Note: the PDK is modified. The flow below ran on IHP SG13G2 with a modified .lib file, in which the cells' delays, pin capacitances and power were randomly rescaled. The results are therefore not those of the original IHP SG13G2. The other PDK files (.lef, .gds, wire RC) are unchanged.

--- src/rtl/arb_pkg.sv ---
// Shared types and helpers for the round-robin shared-register arbiter.
// Pure combinational functions only; no state and no latency of their own.
package arb_pkg;

    localparam int MAX_N  = 8;
    localparam int MAX_IW = 3;

    typedef enum logic {
        ST_IDLE = 1'b0,
        ST_HOLD = 1'b1
    } state_t;

    typedef struct packed {
        logic              vld;
        logic [MAX_IW-1:0] idx;
    } pick_t;

    function automatic logic [MAX_N-1:0] onehot(input logic [MAX_IW-1:0] idx);
        logic [MAX_N-1:0] v;
        v      = '0;
        v[idx] = 1'b1;
        return v;
    endfunction

    // Winner is the first set request at or after ptr, wrapping modulo n.
    function automatic pick_t rr_pick(input logic [MAX_N-1:0]  req,
                                      input logic [MAX_IW-1:0] ptr,
                                      input int                n);
        pick_t res;
        int    cand;
        res = '0;
        for (int i = 0; i < MAX_N; i++) begin
            cand = int'(ptr) + i;
            if (cand >= n) cand = cand - n;
            if (i < n && !res.vld && req[cand[MAX_IW-1:0]]) begin
                res.vld = 1'b1;
                res.idx = cand[MAX_IW-1:0];
            end
        end
        return res;
    endfunction

endpackage

--- src/rtl/rr_picker.sv ---
// Combinational round-robin winner select; zero latency, no flow control.
module rr_picker
    import arb_pkg::*;
#(
    parameter  int N  = 4,
    localparam int IW = $clog2(N)
) (
    input  logic [N-1:0]  req_i,
    input  logic [IW-1:0] ptr_i,
    output logic [IW-1:0] winner_o,
    output logic          any_req_o
);

    pick_t pick;

    always_comb begin
        pick      = rr_pick(MAX_N'(req_i), MAX_IW'(ptr_i), N);
        winner_o  = IW'(pick.idx);
        any_req_o = pick.vld;
    end

endmodule

--- src/rtl/dff_share_arbiter.sv ---
// Round-robin arbiter loading one winner's data into a shared register, then holding it HOLD_CYC cycles.
// Grant/Q appear one edge after REQ is sampled; REQ is ignored while holding, requesters simply wait.
module dff_share_arbiter
    import arb_pkg::*;
#(
    parameter  int N        = 4,
    parameter  int W        = 8,
    parameter  int HOLD_CYC = 2,
    localparam int IW       = $clog2(N)
) (
    input  logic          CLK,
    input  logic          RST_N,
    input  logic [N-1:0]  REQ,
    input  logic [N*W-1:0] DIN,
    input  logic          CLR,
    output logic [N-1:0]  GNT,
    output logic [W-1:0]  Q,
    output logic          Q_VALID,
    output logic [IW-1:0] OWNER,
    output logic          BUSY
);

    localparam int CW = (HOLD_CYC > 1) ? $clog2(HOLD_CYC) : 1;

    state_t        state_q, state_d;
    logic [CW-1:0] cnt_q, cnt_d;
    logic [IW-1:0] ptr_q, ptr_d;
    logic [N-1:0]  gnt_q, gnt_d;
    logic [W-1:0]  q_q, q_d;
    logic          qv_q, qv_d;
    logic [IW-1:0] owner_q, owner_d;
    logic          busy_q, busy_d;

    logic [IW-1:0] winner;
    logic          any_req;

    rr_picker #(.N(N)) u_picker (
        .req_i     (REQ),
        .ptr_i     (ptr_q),
        .winner_o  (winner),
        .any_req_o (any_req)
    );

    always_comb begin
        state_d = state_q;
        cnt_d   = cnt_q;
        ptr_d   = ptr_q;
        gnt_d   = '0;
        q_d     = q_q;
        qv_d    = qv_q;
        owner_d = owner_q;
        busy_d  = busy_q;

        // Clear wins over a grant in the same cycle and leaves the pointer alone.
        if (CLR) begin
            q_d     = '0;
            qv_d    = 1'b0;
            state_d = ST_IDLE;
            busy_d  = 1'b0;
            cnt_d   = '0;
        end else begin
            case (state_q)
                ST_IDLE: begin
                    if (any_req) begin
                        gnt_d   = N'(onehot(MAX_IW'(winner)));
                        q_d     = DIN[int'(winner)*W +: W];
                        qv_d    = 1'b1;
                        owner_d = winner;
                        ptr_d   = (int'(winner) == N-1) ? '0 : winner + 1'b1;
                        cnt_d   = CW'(HOLD_CYC-1);
                        state_d = ST_HOLD;
                        busy_d  = 1'b1;
                    end
                end
                ST_HOLD: begin
                    if (cnt_q == '0) begin
                        state_d = ST_IDLE;
                        busy_d  = 1'b0;
                    end else begin
                        cnt_d = cnt_q - 1'b1;
                    end
                end
                default: state_d = ST_IDLE;
            endcase
        end
    end

    always_ff @(posedge CLK) begin
        if (!RST_N) begin
            state_q <= ST_IDLE;
            cnt_q   <= '0;
            ptr_q   <= '0;
            gnt_q   <= '0;
            q_q     <= '0;
            qv_q    <= 1'b0;
            owner_q <= '0;
            busy_q  <= 1'b0;
        end else begin
            state_q <= state_d;
            cnt_q   <= cnt_d;
            ptr_q   <= ptr_d;
            gnt_q   <= gnt_d;
            q_q     <= q_d;
            qv_q    <= qv_d;
            owner_q <= owner_d;
            busy_q  <= busy_d;
        end
    end

    assign GNT     = gnt_q;
    assign Q       = q_q;
    assign Q_VALID = qv_q;
    assign OWNER   = owner_q;
    assign BUSY    = busy_q;

endmodule

--- config.mk ---
export PLATFORM = ihp-sg13g2
export DESIGN_NAME = dff_share_arbiter
export DESIGN_NICKNAME = d
export VERILOG_FILES = /design/src/rtl/arb_pkg.sv /design/src/rtl/rr_picker.sv /design/src/rtl/dff_share_arbiter.sv
export SDC_FILE = /design/constraint.sdc
export NUM_CORES = 1
export LEC_CHECK = 0
export ABC_AREA = 1
export BUFFER_PORTS_ARGS = -buffer_cell sg13g2_buf_4
export CAP_MARGIN = 20
export CORE_MARGIN = 20
export CORE_UTILIZATION = 46
export CTS_CLUSTER_SIZE = 6
export DETAILED_ROUTE_END_ITERATION = 8
export LIB_FILES = /design/modified/sg13g2_stdcell_typ_1p20V_25C.lib
export MAX_ROUTING_LAYER = Metal4
export PLACE_DENSITY_LB_ADDON = 0.05
export SLEW_MARGIN = 20
export SYNTH_ARGS = -nofsm -noshare
export SYNTH_HDL_FRONTEND = slang
export SYNTH_HIERARCHICAL = 1
export SYNTH_SLANG_ARGS = --single-unit
--- constraint.sdc ---
create_clock -name CLK -period 1 [get_ports CLK]
set_input_delay 0.2 -clock CLK [delete_from_list [all_inputs] [get_ports CLK]]
set_output_delay 0.2 -clock CLK [all_outputs]
set_load 0.01 [all_outputs]
--- ihp-sg13g2_excerpts/config.mk ---
# Excerpt of ihp-sg13g2/config.mk
# A value set with ?= is a default, which the design's own settings replace.
export DONT_USE_CELLS += \
sg13g2_lgcp_1 \
sg13g2_sighold \
sg13g2_slgcp_1 \
sg13g2_dfrbp_2
export MIN_ROUTING_LAYER    ?= Metal2
export MAX_ROUTING_LAYER    ?= Metal5
--- ihp-sg13g2_excerpts/tech.lef ---
# Excerpt of ihp-sg13g2/lef/sg13g2_tech.lef
LAYER Metal1
  TYPE ROUTING ;
  DIRECTION HORIZONTAL ;
  PITCH 0.42 ;
  WIDTH 0.16 ;
END Metal1
LAYER Metal2
  TYPE ROUTING ;
  DIRECTION VERTICAL ;
  PITCH 0.48 ;
  WIDTH 0.20 ;
END Metal2
LAYER Metal3
  TYPE ROUTING ;
  DIRECTION HORIZONTAL ;
  PITCH 0.42 ;
  WIDTH 0.20 ;
END Metal3
LAYER Metal4
  TYPE ROUTING ;
  DIRECTION VERTICAL ;
  PITCH 0.48 ;
  WIDTH 0.20 ;
END Metal4
LAYER Metal5
  TYPE ROUTING ;
  DIRECTION HORIZONTAL ;
  PITCH 0.42 ;
  WIDTH 0.20 ;
END Metal5
# Excerpt of ihp-sg13g2/lef/sg13g2_stdcell.lef
SITE CoreSite
  CLASS CORE ;
  SIZE 0.48 BY 3.78 ;
END CoreSite
--- ihp-sg13g2_excerpts/setRC.tcl ---
# Excerpt of ihp-sg13g2/setRC.tcl
# kohm/um and pF/um, for estimates until the routed wires are extracted.
set_layer_rc -layer Metal2 -resistance 2.53519E-03 -capacitance 1.69121E-04
set_layer_rc -layer Metal3 -resistance 1.54329E-03 -capacitance 1.82832E-04
set_layer_rc -layer Metal4 -resistance 6.31424E-04 -capacitance 1.66454E-04
set_layer_rc -layer Metal5 -resistance 6.84051E-04 -capacitance 8.57431E-05
set_wire_rc -signal -resistance 2.07259E-03 -capacitance 1.73072E-04
set_wire_rc -clock -resistance 2.48603E-03 -capacitance 1.44812E-04
--- ihp-sg13g2_excerpts/modified/cells.lib ---
/* modified .lib: these are not the original PDK's values */
/* An excerpt, not the whole library; the values are the modified ones that the flow read. It holds,
   for a selection of cell families, the type with the most instances after synthesis of the first
   run. It also covers part of the worst setup path after synthesis of the first run. Delay tables
   are given for some arcs of that path, cut to the rows and columns near its slews and loads. The
   other tables are samples, cut to their first index points. Everything else is left out. */
/* /design/modified/sg13g2_stdcell_typ_1p20V_25C.lib (modified) */
library (sg13g2_stdcell_typ_1p20V_25C) {
  delay_model : table_lookup;
  capacitive_load_unit (1,pf);
  leakage_power_unit : "1pW";
  time_unit : "1ns";
  voltage_unit : "1V";
  input_threshold_pct_fall : 50;
  input_threshold_pct_rise : 50;
  nom_voltage : 1.2;
  output_threshold_pct_fall : 50;
  output_threshold_pct_rise : 50;
  slew_lower_threshold_pct_fall : 20;
  slew_lower_threshold_pct_rise : 20;
  slew_upper_threshold_pct_fall : 80;
  slew_upper_threshold_pct_rise : 80;
  power_lut_template (POWER_7x7ds1) {
    variable_1 : input_transition_time;
    variable_2 : total_output_net_capacitance;
  }
  lu_table_template (TIMING_DELAY_7x7ds1) {
    variable_1 : input_net_transition;
    variable_2 : total_output_net_capacitance;
  }
  power_lut_template (passive_POWER_7x1ds1) {
    variable_1 : input_transition_time;
  }
  cell (sg13g2_a21oi_1) {
    area : 9.072;
    cell_leakage_power : 214.072;
    pin (Y) {
      direction : "output";
      function : "!((A1*A2)+B1)";
      timing () {
        related_pin : "A1";
        timing_sense : negative_unate;
        timing_type : combinational;
        cell_rise (TIMING_DELAY_7x7ds1) {
          index_1 ("0.0186, 0.0966, 0.174");
          index_2 ("0.001, 0.0234, 0.039");
          values ( \
            "0.0347135, 0.13224, 0.198865", \
            "0.0537594, 0.15626, 0.223198", \
            "0.0641851, 0.176454, 0.244244" \
          );
        }
      }
    }
    pin (A1) {
      direction : "input";
      capacitance : 0.0029235;
      rise_capacitance : 0.00289634;
      fall_capacitance : 0.00295066;
    }
    pin (A2) {
      direction : "input";
      capacitance : 0.00295801;
      rise_capacitance : 0.00300295;
      fall_capacitance : 0.00291307;
    }
    pin (B1) {
      direction : "input";
      capacitance : 0.00279194;
      rise_capacitance : 0.00286034;
      fall_capacitance : 0.00272356;
    }
  }
  cell (sg13g2_buf_2) {
    area : 9.072;
    cell_leakage_power : 208.777;
    pin (X) {
      direction : "output";
      function : "A";
      timing () {
        related_pin : "A";
        timing_sense : positive_unate;
        timing_type : combinational;
        cell_rise (TIMING_DELAY_7x7ds1) {
          index_1 ("0.0186, 0.0966");
          index_2 ("0.001, 0.0468");
          values ( \
            "0.0487794, 0.109796", \
            "0.0813523, 0.143309" \
          );
        }
      }
    }
    pin (A) {
      direction : "input";
      capacitance : 0.00330027;
      rise_capacitance : 0.00335538;
      fall_capacitance : 0.00324516;
    }
  }
  cell (sg13g2_dfrbpq_1) {
    area : 48.9888;
    cell_leakage_power : 801.51;
    pin (Q) {
      direction : "output";
      function : "IQ";
      timing () {
        related_pin : "CLK";
        timing_sense : non_unate;
        timing_type : rising_edge;
        cell_rise (TIMING_DELAY_7x7ds1) {
          index_1 ("0.0186, 0.0966");
          index_2 ("0.039, 0.0648");
          values ( \
            "0.158923, 0.202045", \
            "0.18188, 0.224788" \
          );
        }
      }
    }
    pin (CLK) {
      direction : "input";
      capacitance : 0.00360058;
      rise_capacitance : 0.00386016;
      fall_capacitance : 0.00329775;
      internal_power () {
        rise_power (passive_POWER_7x1ds1) {
          index_1 ("0.0186, 0.0966");
          values ( \
            "0.013919, 0.0134322" \
          );
        }
      }
    }
    pin (D) {
      direction : "input";
      capacitance : 0.00184551;
      rise_capacitance : 0.00183239;
      fall_capacitance : 0.00185864;
    }
    pin (RESET_B) {
      direction : "input";
      capacitance : 0.00661266;
      rise_capacitance : 0.00662557;
      fall_capacitance : 0.00660189;
    }
    ff (IQ,IQN) {
      clear : "RESET_B'";
      clocked_on : "CLK";
      next_state : "D";
    }
  }
  cell (sg13g2_inv_1) {
    area : 5.4432;
    cell_leakage_power : 93.8748;
    pin (Y) {
      direction : "output";
      function : "!(A)";
      timing () {
        related_pin : "A";
        timing_sense : negative_unate;
        timing_type : combinational;
        cell_fall (TIMING_DELAY_7x7ds1) {
          index_1 ("0.0186, 0.0966");
          index_2 ("0.001, 0.0234");
          values ( \
            "0.0202815, 0.0735912", \
            "0.0404779, 0.120207" \
          );
        }
      }
    }
    pin (A) {
      direction : "input";
      capacitance : 0.00298215;
      rise_capacitance : 0.00303597;
      fall_capacitance : 0.00292834;
    }
  }
  cell (sg13g2_nand2_2) {
    area : 10.8864;
    pin (Y) {
      direction : "output";
      function : "!(A*B)";
      timing () {
        related_pin : "B";
        timing_sense : negative_unate;
        timing_type : combinational;
        cell_fall (TIMING_DELAY_7x7ds1) {
          index_1 ("0.0186, 0.0966, 0.174");
          index_2 ("0.001, 0.0468, 0.078");
          values ( \
            "0.0238133, 0.0945613, 0.141771", \
            "0.0407224, 0.120809, 0.168526", \
            "0.0502157, 0.143209, 0.193089" \
          );
        }
      }
    }
    pin (A) {
      direction : "input";
      capacitance : 0.00732502;
      rise_capacitance : 0.00744633;
      fall_capacitance : 0.00720373;
    }
    pin (B) {
      direction : "input";
      capacitance : 0.0074842;
      rise_capacitance : 0.00779753;
      fall_capacitance : 0.00717087;
    }
  }
  cell (sg13g2_nand3_1) {
    area : 9.072;
    cell_leakage_power : 91.544;
    pin (Y) {
      direction : "output";
      function : "!(A*B*C)";
      timing () {
        related_pin : "A";
        timing_sense : negative_unate;
        timing_type : combinational;
        cell_fall (TIMING_DELAY_7x7ds1) {
          index_1 ("0.0186, 0.0966");
          index_2 ("0.001, 0.0234");
          values ( \
            "0.03119, 0.127973", \
            "0.0492886, 0.154128" \
          );
        }
      }
      internal_power () {
        related_pin : "C";
        rise_power (POWER_7x7ds1) {
          index_1 ("0.0186, 0.0966");
          index_2 ("0.001, 0.0234, 0.039");
          values ( \
            "0.00344599, 0.00346345, 0.00340541", \
            "0.00313491, 0.00330712, 0.00329862" \
          );
        }
      }
    }
    pin (A) {
      direction : "input";
      capacitance : 0.0037725;
      rise_capacitance : 0.00381962;
      fall_capacitance : 0.00372538;
    }
    pin (B) {
      direction : "input";
      capacitance : 0.00394243;
      rise_capacitance : 0.00408053;
      fall_capacitance : 0.00380433;
    }
    pin (C) {
      direction : "input";
      capacitance : 0.00390271;
      rise_capacitance : 0.00406133;
      fall_capacitance : 0.0037441;
    }
  }
  cell (sg13g2_nor2_1) {
    area : 7.2576;
    cell_leakage_power : 121.068;
    pin (Y) {
      direction : "output";
      function : "!(A+B)";
      timing () {
        related_pin : "A";
        timing_sense : negative_unate;
        timing_type : combinational;
        cell_rise (TIMING_DELAY_7x7ds1) {
          index_1 ("0.0186, 0.0966, 0.174");
          index_2 ("0.001, 0.0234");
          values ( \
            "0.0469816, 0.193667", \
            "0.0734839, 0.228525", \
            "0.0878842, 0.25894" \
          );
        }
      }
    }
    pin (A) {
      direction : "input";
      capacitance : 0.00285824;
      rise_capacitance : 0.00283145;
      fall_capacitance : 0.00288503;
    }
    pin (B) {
      direction : "input";
      capacitance : 0.00274392;
      rise_capacitance : 0.0028132;
      fall_capacitance : 0.00267462;
    }
  }
  cell (sg13g2_o21ai_1) {
    area : 9.072;
    cell_leakage_power : 225.419;
    pin (Y) {
      direction : "output";
      function : "!((A1+A2)*B1)";
      timing () {
        related_pin : "A1";
        timing_sense : negative_unate;
        timing_type : combinational;
        cell_rise (TIMING_DELAY_7x7ds1) {
          index_1 ("0.0186, 0.0966");
          index_2 ("0.001, 0.0234");
          values ( \
            "0.0427786, 0.143121", \
            "0.0610229, 0.16386" \
          );
        }
      }
      internal_power () {
        related_pin : "B1";
        rise_power (POWER_7x7ds1) {
          index_1 ("0.0186, 0.0966");
          index_2 ("0.001, 0.0234");
          values ( \
            "0.00207137, 0.00269951", \
            "0.00188378, 0.00241082" \
          );
        }
      }
    }
    pin (A1) {
      direction : "input";
      capacitance : 0.00370871;
      rise_capacitance : 0.0038106;
      fall_capacitance : 0.00360681;
    }
    pin (A2) {
      direction : "input";
      capacitance : 0.00367466;
      rise_capacitance : 0.00388029;
      fall_capacitance : 0.00346903;
    }
    pin (B1) {
      direction : "input";
      capacitance : 0.00353059;
      rise_capacitance : 0.00362958;
      fall_capacitance : 0.0034316;
    }
  }
  cell (sg13g2_tiehi) {
    area : 7.2576;
    cell_leakage_power : 101.616;
    pin (L_HI) {
      direction : "output";
      function : "1";
    }
  }
  cell (sg13g2_xnor2_1) {
    area : 14.5152;
    cell_leakage_power : 270.726;
    pin (Y) {
      direction : "output";
      function : "!(A^B)";
      timing () {
        related_pin : "A";
        timing_sense : non_unate;
        timing_type : combinational;
        cell_rise (TIMING_DELAY_7x7ds1) {
          index_1 ("0.0186, 0.0966");
          index_2 ("0.001, 0.0234");
          values ( \
            "0.0402531, 0.137947", \
            "0.060634, 0.161751" \
          );
        }
      }
    }
    pin (A) {
      direction : "input";
      capacitance : 0.00702724;
      rise_capacitance : 0.00706873;
      fall_capacitance : 0.00698575;
    }
    pin (B) {
      direction : "input";
      capacitance : 0.00636039;
      rise_capacitance : 0.00638701;
      fall_capacitance : 0.00633376;
    }
  }
}
(results with the modified .lib)
==> Use of the excerpt's cells after synthesis of the first run <==
{ "synth_cells_by_type": {"columns": ["cell_type", "count", "total_area_um2"], "rows": [
  ["nand3_1", 33, 299.4],
  ["inv_1", 29, 157.9],
  ["o21ai_1", 21, 190.5],
  ["dfrbpq_1", 20, 979.8],
  ["a21oi_1", 20, 181.4],
  ["nand2_2", 8, 87.1],
  ["nor2_1", 5, 36.3],
  ["buf_2", 2, 18.1],
  ["xnor2_1", 1, 14.5],
  ["tiehi", 1, 7.3],
  ["other types (13)", 46, 440.9],
  ["total", 186, 2413.2]
]} }

==> Cell delays on the worst setup path before layout of the first run <==
OpenSTA, ideal clock, no wires.
{ "synth_launch": {"path_kind": "register to register", "launch_clk_at_ns": 0.0000} }
{ "synth_arcs": {"columns": ["cell_type", "arc", "edges", "in_slew_ns", "load_cap_pF", "arc_delay_ns"], "rows": [
  ["dfrbpq_1", "CLK->Q", "rise->rise", 0.0000, 0.0452, 0.1638],
  ["buf_16", "A->X", "rise->rise", 0.1143, 0.0496, 0.0949],
  ["xnor2_1", "A->Y", "rise->rise", 0.0266, 0.0119, 0.0899],
  ["nand2_2", "B->Y", "rise->fall", 0.0975, 0.0109, 0.0582],
  ["nand2_2", "B->Y", "fall->rise", 0.0376, 0.0157, 0.0377],
  ["nand2_1", "A->Y", "rise->fall", 0.0342, 0.0037, 0.0331],
  ["nand3_1", "C->Y", "fall->rise", 0.0260, 0.0038, 0.0302],
  ["nand2_1", "A->Y", "rise->fall", 0.0260, 0.0235, 0.0913],
  ["inv_1", "A->Y", "fall->rise", 0.1002, 0.0110, 0.0815],
  ["buf_2", "A->X", "rise->rise", 0.0675, 0.0398, 0.1213],
  ["nand3_1", "A->Y", "rise->fall", 0.0791, 0.0037, 0.0579],
  ["nand3_1", "C->Y", "fall->rise", 0.0502, 0.0030, 0.0355],
  ["inv_1", "A->Y", "rise->fall", 0.0272, 0.0030, 0.0274],
  ["a21oi_1", "A1->Y", "fall->rise", 0.0180, 0.0018, 0.0382]
]} }
{ "synth_path_end": {"arrival_time_ns": 0.9610, "required_time_ns": 0.9282, "path_slack_ns": -0.0328} }

(results with the modified .lib)
==> impl_metrics.ini, run 1 <==
[setup_path]
start_kind = register
crit_cells = 13
ff2ff_path_depth = 13
worst_setup_path_end_kind = register
crit_chain = buf_8 -> xor2_1 -> nand2_2 -> nand2_2 -> inv_4 -> nand3_1 -> nand3_1 -> inv_2 -> buf_8 -> nand3_1 -> nand3_1 -> inv_1 -> a21oi_2
arrival_ns = 1.14
crit_fanout = 8
endpoint = Q[3]
regToRegSetupSlack_ns = -0.04
cp_top_family = simple AND/OR/NAND/NOR gates
required_ns = 1.10
worstSetupPathType = register to register
cp_slowest_cell = dfrbpq_2
cp-startpoint = ptr_q[0]
crit_top_cell = nand3_1
reg2reg_to = Q[3]
slowest_delay_ns = 0.15
critPathBufInv = 5
r2r_start = ptr_q[0]

[sta]
setup_violations = 8
relSlewSlack_pct = 93.59
drv_fanout = 0
fin_crit_ns = 1.038
hold_viol = 0
rsz0062_at_grt = yes
worst_hold_slack_ns = 0.1579
final_max_slew_viol_count = 0
timing.final.crit_share_pct = 103.8
max_freq_mhz = 963.5
setup_ws_ns = -0.03790
max_slew.worst_pin.slew_ns = 0.1607
fin_skew_ns = 0.004013
tns_ns = -0.2043

[yosys]
synth_mux_area_share_pct = 0
synth_compound_area_share_pct = 15.94
yosys.area_share.simple_pct = 28.95
ys_warn_count = 4
syn_avg_cell_area_sq_um = 12.97
synth_cell_types = 23
syn_area_sq_um = 2413
syn-instance-count = 186
ys_ff_latch = 20
synth_comb_area_leader = simple AND/OR/NAND/NOR gates
synth_xor_area_share_pct = 1.203
ys_seq_area_share_pct = 40.60

[detailed_routing]
viasPerCell = 4.805
via_count = 1451
wl_um = 5610
drt_pass1_iterations = 4
dr.first_iter.drc_count = 65
drt_drc_violations_left = 0
drtAntennaViolNets = 0
wl_per_cell_um = 18.58

[cells_and_area]
finalInstanceArea_sq_um = 3770
n_antenna_cell = 0
layout.cells.non_filler = 302
areaGrowthSynthToFinish_pct = 56.24
drive_above_1_share_pct = 35.10
nets = 340

[clock_tree]
clk_pin_slew_ns = 0.04
clk_latency_ns = 0.17
clkSinkCount = 20
htreeDepth = 2
cts_buffers = 5
tritoncts = built
clk_path_buf_depth = 2
clock-root-buffer = buf_4

[global_route]
grt_pass1_vias = 1526
track_usage_pct = 8.800
antenna_found_initial = 0
metal3_usage_pct = 10.91
busiest_layer = Metal2
globalRoutemetal4Util_pct = 0
metal2_usage_pct = 14.78
grt_remaining_overflow = 0
grt_start_max_net_pins = 9
grt_pass1_wl_um = 8791

[floorplan]
num_tap_cells = 0
core_area_sq_um = 4899
io_pins = 55
start_util_pct = 49.26
die_height_um = 112.4
row_count = 18
die_w_um = 112.4
die_area_sq_um = 12640

[power]
power.total_mw = 3.896
power_density_nw_per_um2 = 1033
leakagePower_nw = 143.1
peakVddDrop_mv = 22.55

[place]
finalWeightedCongestion = 0.7163
port_buffers = 54
placedInstanceArea_sq_um = 3567
dp.final_hpwl_um = 4731
placedCellCount = 290

[min_path]
hold_class = primary input to register

[outcome]
failed_checks = negative setup slack
status = complete, but fails checks

[run]
maxCapViolations = 0
logic make-up after synthesis:
group | Yosys count
AOI/OAI and AO/OA | 42
xor gates and xnor gates | 2
buffers and inverters | 40
and+or+nand+nor | 81
other | 1
DFF | 20
report_power, final:
| part | total (mW) | switching, mW | internal (mW) |
|---|---|---|---|
| combinational | 1.68 | 0.685 | 0.995 |
| clock | 0.637 | 0.226 | 0.411 |
| sequential | 1.58 | 0.0510 | 1.53 |
| total | 3.90 | 0.962 | 2.93 |
per-layer routing:
layer / vias up / wire (um)
Metal4: 0 / 27
Metal3: 10 / 2741
Metal1: 827 / -
Metal2: 614 / 2842
Metal5: - / 0
flip-flops by register name, summed over array words and instances, names as in the netlist:
name and count:
GNT 4, cnt_q 1, OWNER 2, BUSY 1, ptr_q 2, state_q 1
Q 8, Q_VALID 1
worst min-delay path by stage:
stage,startpoint,end,slack (ns),cells past startpoint
floorplan,OWNER[0],OWNER[0],0.19,2
global placement,OWNER[0],OWNER[0],0.19,2
detailed placement,OWNER[0],OWNER[0],0.19,2
CTS,RST_N,ptr_q[1],0.15,3
global route,RST_N,OWNER[0],0.15,3
finish,RST_N,OWNER[1],0.16,3
through the flow:
step                      util, %  setup slack [ns]
after floorplan                 -          0.006702
after global placement      72.81          -0.09419
after detailed placement    72.81           -0.1243
after CTS                   75.19          -0.03116
after global routing        76.96           -0.1449
final                       76.96          -0.03790
cell usage after synthesis:
cell type,instances,area [sq um]
nand3_1,33,299.4
inv_1,29,157.9
nand2_1,26,188.7
o21ai_1,21,190.5
a21oi_1,20,181.4
dfrbpq_1,20,979.8
nand2_2,8,87.09
nand2b_1,5,45.36
nor2_1,5,36.29
buf_1,2,14.52
buf_2,2,18.14
inv_2,2,14.52
inv_4,2,21.77
nor2_2,2,21.77
a21o_1,1,12.70
buf_16,1,45.36
buf_8,1,23.59
inv_8,1,18.14
nand4_1,1,10.89
nor2b_1,1,9.072
tiehi,1,7.258
xnor2_1,1,14.52
xor2_1,1,14.52
timing repair:
| action | in CTS | in global routing |
|---|---|---|
| setup buffers | 2 | 2 |
| pin swaps | 0 | 9 |
| hold buffers | 0 | 0 |
| gates resized for setup | 2 | 20 |
| setup endpoints to repair | 10 | 15 |
worst reg2reg max path: stages (launching register included):
cell and delay, ns:
dfrbpq_2 0.15, buf_8 0.07, xor2_1 0.10, nand2_2 0.07, nand2_2 0.04, inv_4 0.03
nand3_1 0.03, nand3_1 0.12, inv_2 0.11, buf_8 0.09, nand3_1 0.05, nand3_1 0.04
inv_1 0.04, a21oi_2 0.04
placed cells by master (no fill, tap or decap), drive strengths merged:
master | netlist | routed
xnor2 | 1 | 1
nor2 | 7 | 7
xor2 | 1 | 1
nand3 | 33 | 33
nand2 | 34 | 34
nand2b | 5 | 5
nand4 | 1 | 1
a21o | 1 | 1
buf | 6 | 103
a21oi | 20 | 20
dfrbpq | 20 | 20
tiehi | 1 | 20
nor2b | 1 | 1
o21ai | 21 | 21
inv | 34 | 34
area by class of cell:
class	count	area [sq um]
clock buffer	8	94.35
sequential	20	981.6
timing repair buffer	95	1168
multi-input combinational	125	1163
fill	248	1129
inverter	34	217.7
tie	20	145.2
Note: power is estimated with default switching activity, not from simulation.
==> run 2: changes to the inputs <==
CTS_CLUSTER_DIAMETER = 30   (was default)
PLACE_DENSITY = 0.8   (was default)
PLACE_DENSITY_LB_ADDON = default   (was 0.05)
(results with the modified .lib)
==> run 2 against run 1 <==
Sequential share of layout area fell by 1.1 points. The run still ends with negative setup slack unresolved. Final cell count grew 2.0%. Largest power group unchanged. Worst hold slack got worse by 0.0038 ns. First-iteration DRC count decreased by 28%. Sequential power barely moved. Worst setup slack worse by 0.038 ns.
==> impl_metrics.ini, run 2 (same netlist as run 1, synthesis figures left out) <==
[outcome]
status = complete, but fails checks
failed_checks = negative setup slack

[clock_tree]
cts_buffers = 5
clock-root-buffer = buf_4
tritoncts = built
clk_pin_slew_ns = 0.04
clk_latency_ns = 0.17
clk_path_buf_depth = 2
postCtsHoldBufs = 0
htreeDepth = 2
clkSinkCount = 20

[floorplan]
num_tap_cells = 0
io_pins = 55
die_area_sq_um = 12640
core_area_sq_um = 4899
die_height_um = 112.4
row_count = 18
die_w_um = 112.4
start_util_pct = 49.26

[detailed_routing]
drtAntennaViolNets = 0
wl_metal3_um = 2795
wl_metal2_um = 3614
via_count = 1561
viasPerCell = 5.068
wl_um = 6621
wl_metal4_um = 212
drt_pass1_iterations = 4
wl_per_cell_um = 21.50
drt_drc_violations_left = 0
dr.first_iter.drc_count = 47

[power]
comb_power_share_pct = 47.7
leakagePower_nw = 139.2
intPower_mw = 3.181
power.total_mw = 4.254
clkPwrFrac_pct = 15.2
peakVddDrop_mv = 17.75
p_seq_share_pct = 37.1
power_density_nw_per_um2 = 1080
switchingPower_mw = 1.072
p_sw_share_pct = 25.21

[cells_and_area]
finalInstanceArea_sq_um = 3937
n_antenna_cell = 0
layout.cells.non_filler = 308
post-route-util_pct = 80.37
multiInputGateArea_sq_um = 1187
fillers = 213
nets = 346
final_cell_mix = buf_4, nand3_1, buf_1
drive_above_1_share_pct = 37.66
largest_reg_flops = 8
layout_commonest_cell = buf_4
areaGrowthSynthToFinish_pct = 63.16
seqCellArea_sq_um = 981.6

[sta]
worst_hold_slack_ns = 0.1540
final_max_slew_viol_count = 0
max_freq_mhz = 929.6
drv_fanout = 0
timing.final.crit_share_pct = 107.6
hold_viol = 0
relSlewSlack_pct = 92.73
max_slew.worst_pin.slew_ns = 0.1822
tns_ns = -0.5292
setup_ws_ns = -0.07577
fin_skew_ns = 0.004065
setup_violations = 11
fin_crit_ns = 1.076
rsz0062_at_grt = yes

[place]
dp.final_hpwl_um = 5204
dp_slack_ns = -0.2026
placedCellCount = 286
port_buffers = 54
finalWeightedCongestion = 0.6550
placedInstanceArea_sq_um = 3551

[global_route]
grt_remaining_overflow = 0
grt_pass1_wl_um = 9460
track_usage_pct = 9.727
metal2_usage_pct = 18.99
grt_pass1_vias = 1510
metal3_usage_pct = 9.896
antenna_found_initial = 0
busiest_layer = Metal2
grt_start_max_net_pins = 9
globalRoutemetal4Util_pct = 0.2321

[setup_path]
regToRegSetupSlack_ns = -0.08
worstSetupPathType = register to register
ff2ff_path_depth = 14
worst_setup_path_end_kind = register
slowest_delay_ns = 0.15
required_ns = 1.10
crit_fanout = 8
arrival_ns = 1.17
cp_slowest_cell = dfrbpq_2
crit_chain = buf_8 -> buf_2 -> nand2_2 -> nand3_1 -> nand2_1 -> nand2b_1 -> nand2_1 -> nand2_2 -> inv_4 -> buf_8 -> nand3_1 -> nand3_1 -> inv_1 -> a21oi_1
crit_top_cell = nand3_1
start_kind = register

[run]
maxCapViolations = 0

[min_path]
whs_path_depth = 3
hold_class = primary input to register
## run 2: power groups by stage
stage / registers [mW] / clock network (mW) / logic [mW]
after floorplan: 1.60 / 0 / 0.875
after global placement: 1.59 / 0 / 1.50
after detailed placement: 1.60 / 0 / 1.53
final: 1.58 / 0.646 / 2.03
after CTS: 1.58 / 0.656 / 1.64
after global routing: 1.59 / 0.685 / 2.14
## run 2: worst paths after layout
check	start	to
max reg2reg	ptr_q[0]	Q[0]
max	ptr_q[0]	Q[0]
min	RST_N	OWNER[1]
min reg2reg	OWNER[0]	OWNER[0]
## run 2: routing by layer
layer | up-vias | share of wire [%]
Metal1 | 841 | -
Metal4 | 0 | 3.2
Metal2 | 676 | 55
Metal5 | - | 0
Metal3 | 44 | 42
## run 2: repair_timing
action / 4_1_cts / 5_1_grt
hold endpoints to repair: 0 / 0
setup buffers: 8 / 6
pin swaps: 2 / 10
resized for setup: 3 / 35
setup endpoints to repair: 11 / 17
cloned: 0 / 0
## run 2: worst max-delay path: cells and delay by family, from the launching register on
family                 cells  cell delay (ns)
AO/OA/AOI/OAI              1             0.04
flip-flops                 1             0.15
buffers and inverters      5             0.30
AND/OR/NAND/NOR            8             0.48
## run 2: area by class of cell
class / instances / area share (%)
tie cells: 20 / 3.687
clock buffers: 8 / 2.396
multi-input cells: 125 / 30.14
flip-flops and latches: 20 / 24.93
inverters: 34 / 5.806
repair buffers: 101 / 33.04
==> run 3: changes to the inputs <==
SKIP_CTS_REPAIR_TIMING = 1   (was default)
(results with the modified .lib)
==> run 3 against run 2 <==
The run still ends with negative setup slack unresolved. Via count down 3.1%. Core utilization down 2.8 points. Critical path depth is the same. Clock power down 1%. Total power shrank 5.4%. Cell area down 3.5%. Worst hold slack gained 0.0010 ns. Register-to-register slack improved by 0.05 ns. Count of clock-buffer cells in the layout did not move. Global-route usage decreased by 0.21 points. Largest power group unchanged.
==> impl_metrics.ini, run 3 (same netlist as run 1, synthesis figures left out) <==
[sta]
max_slew.worst_pin.slew_ns = 0.1653
hold_viol = 0
setup_ws_ns = -0.02906
fin_skew_ns = 0.004081
drv_fanout = 0
fin_crit_ns = 1.029
rsz0062_at_grt = yes
relSlewSlack_pct = 93.41
worst_hold_slack_ns = 0.1551
setup_violations = 6
timing.final.crit_share_pct = 102.9
max_freq_mhz = 971.8
final_max_slew_viol_count = 0
tns_ns = -0.1175

[floorplan]
num_tap_cells = 0
start_util_pct = 49.26
core_area_sq_um = 4899
die_area_sq_um = 12640
die_w_um = 112.4
io_pins = 55
die_height_um = 112.4
row_count = 18

[setup_path]
ff2ff_path_depth = 14
required_ns = 1.10
worstSetupPathType = register to register
worst_setup_path_end_kind = register
arrival_ns = 1.13
start_kind = register
crit_fanout = 8

[clock_tree]
clk_path_buf_depth = 2
cts_buffers = 5
clk_latency_ns = 0.17
htreeDepth = 2
tritoncts = built
clkSinkCount = 20
clk_pin_slew_ns = 0.04
clock-root-buffer = buf_4

[cells_and_area]
nets = 338
areaGrowthSynthToFinish_pct = 57.44
layout_commonest_cell = buf_4
drive_above_1_share_pct = 34.33
n_antenna_cell = 0
largest_reg_flops = 8
final_cell_mix = buf_4, nand3_1, buf_1

[outcome]
failed_checks = negative setup slack
status = complete, but fails checks

[power]
power_density_nw_per_um2 = 1059
power.total_mw = 4.025
peakVddDrop_mv = 8.568
leakagePower_nw = 146.0

[global_route]
antenna_found_initial = 0
grt_pass1_wl_um = 9266
grt_pass1_vias = 1485
grt_remaining_overflow = 0
grt_start_max_net_pins = 9
track_usage_pct = 9.518

[detailed_routing]
drtAntennaViolNets = 0
drt_drc_violations_left = 0
dr.first_iter.drc_count = 47
wl_per_cell_um = 20.79
drt_pass1_iterations = 4
wl_metal3_um = 2589
wl_metal2_um = 3428
via_count = 1513
wl_um = 6238
wl_metal4_um = 220
routed.top_layer = Metal4
viasPerCell = 5.043

[min_path]
whs_path_depth = 3
hold_class = primary input to register

[place]
dp_slack_ns = -0.2026
finalWeightedCongestion = 0.6550
dp.final_hpwl_um = 5204
port_buffers = 54

[run]
maxCapViolations = 0
[run 3: cell types whose count changed in the layout (fill, tap and decap cells not counted), sizes merged]
cell	change
buf	-8
[run 3: metrics by stage]
step                cells  utilization (%)  area [sq um]
CTS                   294            74.41          3645
global placement      286            72.48          3551
global route          300            77.56          3799
detailed placement    286            72.48          3551
floorplan             205                -          2576
finish                300            77.56          3799
[run 3: report_power, final]
group          internal [mW]  switching (mW)  total [mW]
clock network          0.411           0.228       0.639
logic                   1.08           0.722        1.81
registers               1.53          0.0518        1.58
total                   3.02            1.00        4.02
[run 3: final timing paths]
path         startpoint       end  slack [ns]
max            ptr_q[0]      Q[5]       -0.03
min               RST_N  OWNER[1]        0.16
max reg2reg    ptr_q[0]      Q[5]       -0.03
min reg2reg    OWNER[0]  OWNER[0]        0.20
[run 3: final cells by class]
type	count	area, sq um
Inverter	34	228.6
Fill cell	242	1100
Timing Repair Buffer	93	1190
Clock buffer	8	94.35
Multi-Input combinational cell	125	1159
Tie cell	20	145.2
Sequential cell	20	981.6
[run 3: metal layers]
metal | global-route usage, % | up-vias
Metal5 | - | -
Metal4 | 0.2321 | 0
Metal3 | 9.867 | 37
Metal2 | 18.34 | 647
Metal1 | - | 829
[run 3: worst max-delay path, stage by stage (launching register included)]
cell	delay [ns]
dfrbpq_2	0.15
buf_8	0.08
o21ai_1	0.10
nand2_2	0.07
buf_1	0.07
nand2_1	0.02
nand2_1	0.04
nand3_1	0.03
buf_4	0.10
buf_8	0.08
buf_8	0.06
nand3_1	0.07
nand2_1	0.03
a21oi_1	0.02
a21oi_1	0.05
